===== config.mk =====
export PLATFORM = asap7
export DESIGN_NAME = hilo_unit_flat
export DESIGN_NICKNAME = d
export VERILOG_FILES = /design/src/rtl/hilo_unit_if.sv /design/src/rtl/hilo_unit.sv /design/src/flat_wrapper.sv
export SDC_FILE = /design/constraint.sdc
export NUM_CORES = 1
export LEC_CHECK = 0
export ABC_AREA = 1
export BUFFER_PORTS_ARGS = -buffer_cell BUFx2_ASAP7_75t_R
export CORE_ASPECT_RATIO = 0.5
export CORE_MARGIN = 1.5
export CORE_UTILIZATION = 45
export CORNER = WC
export CTS_CLUSTER_SIZE = 12
export DETAILED_ROUTE_END_ITERATION = 10
export GPL_TIMING_DRIVEN = 0
export PLACE_DENSITY = 0.78
export SYNTH_ARGS = -nofsm -noshare
export SYNTH_HDL_FRONTEND = slang
export SYNTH_SLANG_ARGS = --single-unit

===== constraint.sdc =====
# times in ps, capacitances in fF
create_clock -name clk -period 380 [get_ports clk]
set_input_delay 38 -clock clk [delete_from_list [all_inputs] [get_ports clk]]
set_output_delay 38 -clock clk [all_outputs]
set_load 10 [all_outputs]

===== src/rtl/hilo_unit_if.sv =====
// Execute-stage to HI/LO stage bundle: request fields driven by the pipeline,
// stall/busy/read-back returned by the HI/LO unit.
interface hilo_unit_if;
   logic        valid;
   logic [5:0]  ctrl;
   logic [31:0] r;
   logic [31:0] r2;
   logic [2:0]  op;
   logic [31:0] a;
   logic        stall;
   logic        busy;
   logic [31:0] rd_data;
   logic        rd_valid;

   modport master (
      output valid, ctrl, r, r2, op, a,
      input  stall, busy, rd_data, rd_valid
   );

   modport slave (
      input  valid, ctrl, r, r2, op, a,
      output stall, busy, rd_data, rd_valid
   );
endinterface


===== src/rtl/hilo_unit.sv =====
// HI/LO architectural registers with a multiply-latency busy window that
// stalls any HI/LO access (or new multu) until the product is considered ready.
module hilo_unit #(
   parameter int MULT_LATENCY = 4
) (
   input  logic        clk,
   input  logic        rst,
   hilo_unit_if.slave  bus
);
   localparam logic [5:0] CTRL_MULTU = 6'h13;
   localparam logic [3:0] LAT        = 4'(MULT_LATENCY);

   typedef enum logic {IDLE, BUSY} state_e;

   state_e      state_q;
   logic [3:0]  cnt_q;
   logic [31:0] hi_q, lo_q;
   logic [31:0] rd_data_q;
   logic        rd_valid_q;

   logic mult_req, acc_req, busy;

   assign mult_req = bus.valid && (bus.ctrl == CTRL_MULTU);
   assign acc_req  = bus.valid && (bus.op >= 3'd1) && (bus.op <= 3'd4);
   assign busy     = (state_q == BUSY);

   assign bus.stall    = busy && (mult_req || acc_req);
   assign bus.busy     = busy;
   assign bus.rd_data  = rd_data_q;
   assign bus.rd_valid = rd_valid_q;

   always_ff @(posedge clk) begin
      if (rst) begin
         state_q    <= IDLE;
         cnt_q      <= 4'd0;
         hi_q       <= 32'd0;
         lo_q       <= 32'd0;
         rd_data_q  <= 32'd0;
         rd_valid_q <= 1'b0;
      end else begin
         rd_valid_q <= 1'b0;
         case (state_q)
            IDLE: begin
               // multu wins over a simultaneous HI/LO access
               if (mult_req) begin
                  hi_q    <= bus.r2;
                  lo_q    <= bus.r;
                  cnt_q   <= LAT;
                  state_q <= BUSY;
               end else if (acc_req) begin
                  case (bus.op)
                     3'd1: begin
                        rd_data_q  <= hi_q;
                        rd_valid_q <= 1'b1;
                     end
                     3'd2: begin
                        rd_data_q  <= lo_q;
                        rd_valid_q <= 1'b1;
                     end
                     3'd3:    hi_q <= bus.a;
                     3'd4:    lo_q <= bus.a;
                     default: ;
                  endcase
               end
            end
            BUSY: begin
               if (cnt_q == 4'd1) begin
                  cnt_q   <= 4'd0;
                  state_q <= IDLE;
               end else begin
                  cnt_q <= cnt_q - 4'd1;
               end
            end
            default: state_q <= IDLE;
         endcase
      end
   end
endmodule


===== src/flat_wrapper.sv =====
// flat-port wrapper written by rule: the top's interface ports become plain ports
module hilo_unit_flat 
#(
   parameter int MULT_LATENCY = 4
)
  (clk, rst, bus_valid, bus_ctrl, bus_r, bus_r2, bus_op, bus_a, bus_stall, bus_busy, bus_rd_data, bus_rd_valid);
  hilo_unit_if bus_i ();
  input  logic clk;
  input  logic rst;
  input wire logic [$bits(bus_i.valid)-1:0] bus_valid;
  input wire logic [$bits(bus_i.ctrl)-1:0] bus_ctrl;
  input wire logic [$bits(bus_i.r)-1:0] bus_r;
  input wire logic [$bits(bus_i.r2)-1:0] bus_r2;
  input wire logic [$bits(bus_i.op)-1:0] bus_op;
  input wire logic [$bits(bus_i.a)-1:0] bus_a;
  output wire logic [$bits(bus_i.stall)-1:0] bus_stall;
  output wire logic [$bits(bus_i.busy)-1:0] bus_busy;
  output wire logic [$bits(bus_i.rd_data)-1:0] bus_rd_data;
  output wire logic [$bits(bus_i.rd_valid)-1:0] bus_rd_valid;
  assign bus_i.valid = bus_valid;
  assign bus_i.ctrl = bus_ctrl;
  assign bus_i.r = bus_r;
  assign bus_i.r2 = bus_r2;
  assign bus_i.op = bus_op;
  assign bus_i.a = bus_a;
  assign bus_stall = bus_i.stall;
  assign bus_busy = bus_i.busy;
  assign bus_rd_data = bus_i.rd_data;
  assign bus_rd_valid = bus_i.rd_valid;
  hilo_unit #(.MULT_LATENCY(MULT_LATENCY)) u_core (.clk(clk), .rst(rst), .bus(bus_i));
endmodule

==> summary.txt <==
outcome -> finished clean
Die W -> 23.8 um
via-per-instance ratio -> 6.49
maximum vdd drop -> 2.51 mV
Crit Path Class -> flip-flop to flip-flop
share of power burned in combinational logic -> 0.185
Placer Congestion -> 0.561
#FFs+latches synth -> 102
clock root cell -> BUFx4
FP Rows -> 38
Mapped Cells -> 831
Num CTS Buffers -> 9
Port Buffers -> 140
gr usage total -> 0.0875
min Tclk post-route -> 376 ps
Inst Count DP -> 1,047
crit-path max FO -> 10
fin nets -> 1,210
Pleak -> 1530 nW
Rel. slew slack -> 0.612
synth warn -> 1
CP max stage cell -> DFFHQNx1
r2r setup slk -> 4 ps
Total Power -> 0.537 mW
Non-Filler Instances -> 1,183
First DRT Iteration DRCs -> 29
io pins -> 143
CP most frequent cell -> NAND2x1
Switching Power -> 0.150 mW
slowest stage delay, CP -> 87 ps
final hold slack -> 12.8 ps
CTS sink cnt -> 102
CTS clk-pin slew, worst paths -> 51 ps
Clock Latency Late Sink -> 100 ps
syn nets -> 939
Area Growth Syn to Fin -> 25.5%
Worst Skew -> 8.04 ps
MaxCap Viol Count -> 0
total number of vias -> 7,672
DRT Pass-1 Iters -> 4
Sw Ratio -> 0.280
final setup vio count -> 0
Cell variety after synth -> 22
fin. max-slew vios -> 0
hold crit path type -> primary input to flip-flop
share of power burned in registers -> 0.476
crit-path leading delay family -> buffers and inverters
Critical Path, Cell by Cell -> BUFx6f, NAND2x1, NOR2x1, OAI21x1, BUFx3, NAND2x2, BUFx4f, NAND2x1, AOI21x1
Clk pwr share -> 0.339
FMAX -> 2660 MHz
worst slew pin tran -> 124 ps
CP Data Required Time -> 455 ps
RSZ-0062 raised after global routing -> yes
total congestion overflow -> 0
PwrDens -> 4410 nW/um^2
area occupied by multi-input gates -> 54.9 um^2
signal arrival time at the worst endpoint -> 451 ps
crit start category -> flip-flop
most frequent cells in the layout -> BUFx2 (296), OAI21x1 (194), INVx1 (172), NAND2x1 (138), DFFHQNx1 (102)
first-pass GRT wire length -> 3590 um
Routed WL -> 2290 um
most common cell after layout, fill and taps aside -> BUFx2
Ant. Diodes -> 0
WL per Instance -> 1.94 um
Fillers -> 1,062
syn avg cell area -> 0.117 um^2
vias in the first global route -> 7,605
post-DP HPWL -> 1760 um
Starting Density -> 0.456
Register Area -> 29.7 um^2
Buf+Inv Stages, Crit Path -> 3
register area share after synthesis -> 0.306
ANT nets after route -> 0
final hold violation count -> 0
Die Y -> 13.4 um
die area -> 318 um^2
Mapped Area -> 97.0 um^2
share of layout cells above drive strength 1 -> 0.316
CTS tree -> done
Max clock buf depth -> 2
largest net degree at the start of global routing -> 19
core region area -> 213 um^2
H-tree lvl count -> 3
drt drc -> 0
Int Power -> 0.385 mW
CP endpoint kind -> flip-flop
Final Cycle Share -> 0.990
[synthesized netlist by cell type]
library cell / instances / area (um^2)
AND2x2: 4 / 0.350
NOR3x1: 1 / 0.160
OR4x1: 1 / 0.102
XOR2x2: 1 / 0.160
NOR2x1: 10 / 0.875
DFFHQNx1: 102 / 29.7
NAND3x1: 32 / 5.13
BUFx2: 45 / 3.28
NAND2x2: 2 / 0.292
BUFx3: 14 / 1.22
NOR2x2: 1 / 0.146
OAI21x1: 194 / 22.6
AND3x1: 5 / 0.437
NAND2x1: 138 / 12.1
INVx1: 173 / 7.57
OA21x2: 1 / 0.102
OR3x1: 2 / 0.175
NAND3x2: 2 / 0.583
AO21x1: 2 / 0.175
BUFx6f: 2 / 0.292
BUFx4f: 1 / 0.117
AOI21x1: 98 / 11.4
[layer usage]
metal	part of all wire	routed length (um)	vias up	global-route usage
M4	0.088	201	132	0.0238
M1	-	-	3140	-
M6	0	0	0	0
M5	0.061	140	0	0.0306
M3	0.49	1120	405	0.182
M2	0.36	828	3995	0.188
M7	0	0	-	0
[repair_timing]
action | 4_1_cts | 5_1_grt
hold buffers | 112 | 1
endpoints found under the hold margin | 65 | 1
setup buffers | 7 | 1
gates resized for setup | 17 | 8
pin swaps | 0 | 1
endpoints found under the setup margin | 62 | 67
[path summary, 6_finish.rpt]
path                           from  depth (start not counted)                endpoint
max                 u_core.bus.busy                          9         u_core.hi_q[14]
min                       bus_r[19]                          6         u_core.lo_q[19]
max reg2reg         u_core.bus.busy                          9         u_core.hi_q[14]
min reg2reg  u_core.bus.rd_data[26]                          3  u_core.bus.rd_data[26]
[registers in the layout, summed over array words and instances, names as in the netlist]
name and flops:
u_core.bus.rd_data 32, u_core.hi_q 32, u_core.lo_q 32, u_core.cnt_q 4, u_core.bus.busy 1, u_core.bus.rd_valid 1
[cell type report]
cell class / count / area share
buffer: 61 / 0.0433
clock buffer: 12 / 0.0164
clock inverter: 4 / 0.00682
inverter: 173 / 0.0625
multi-input combinational: 494 / 0.451
sequential: 102 / 0.244
tap: 76 / 0.0182
timing repair buffer: 261 / 0.158
[kinds of logic after synthesis]
family | share of synthesized area
xor+xnor | 0.00165
buf+inv | 0.129
flops | 0.306
compound gates | 0.354
simple gates | 0.209
[power by group through the flow]
| stage | Clock, mW | Sequential, mW | Combinational (mW) |
|---|---|---|---|
| 6_report | 0.182 | 0.256 | 0.0994 |
| 5_1_grt | 0.190 | 0.256 | 0.104 |
| 4_1_cts | 0.183 | 0.256 | 0.0988 |
| 3_5_place_dp | 0 | 0.267 | 0.0831 |
| 3_3_place_gp | 0 | 0.267 | 0.0822 |
| 2_1_floorplan | 0 | 0.267 | 0.0587 |
[worst reg2reg max path, delay by kind of cell, from the launching register on]
kind            cells  stage delay [ps]
compound gates      2               37
flops               1               87
simple gates        4              101
buf+inv             3              129
[per-stage QoR]
| stage | setup WS [ps] | instance area [um^2] | TNS, ps | utilization |
|---|---|---|---|---|
| 2_1_floorplan | 8.92 | 97.1 | 0 | - |
| 3_3_place_gp | -19.5 | 109 | -564 | 0.515 |
| 3_5_place_dp | -19.6 | 109 | -717 | 0.515 |
| 4_1_cts | 0.323 | 122 | 0 | 0.571 |
| 5_1_grt | -5.65 | 122 | -78.6 | 0.572 |
| 6_report | 3.62 | 122 | 0 | 0.572 |
Power figures use the tool's default switching activity.
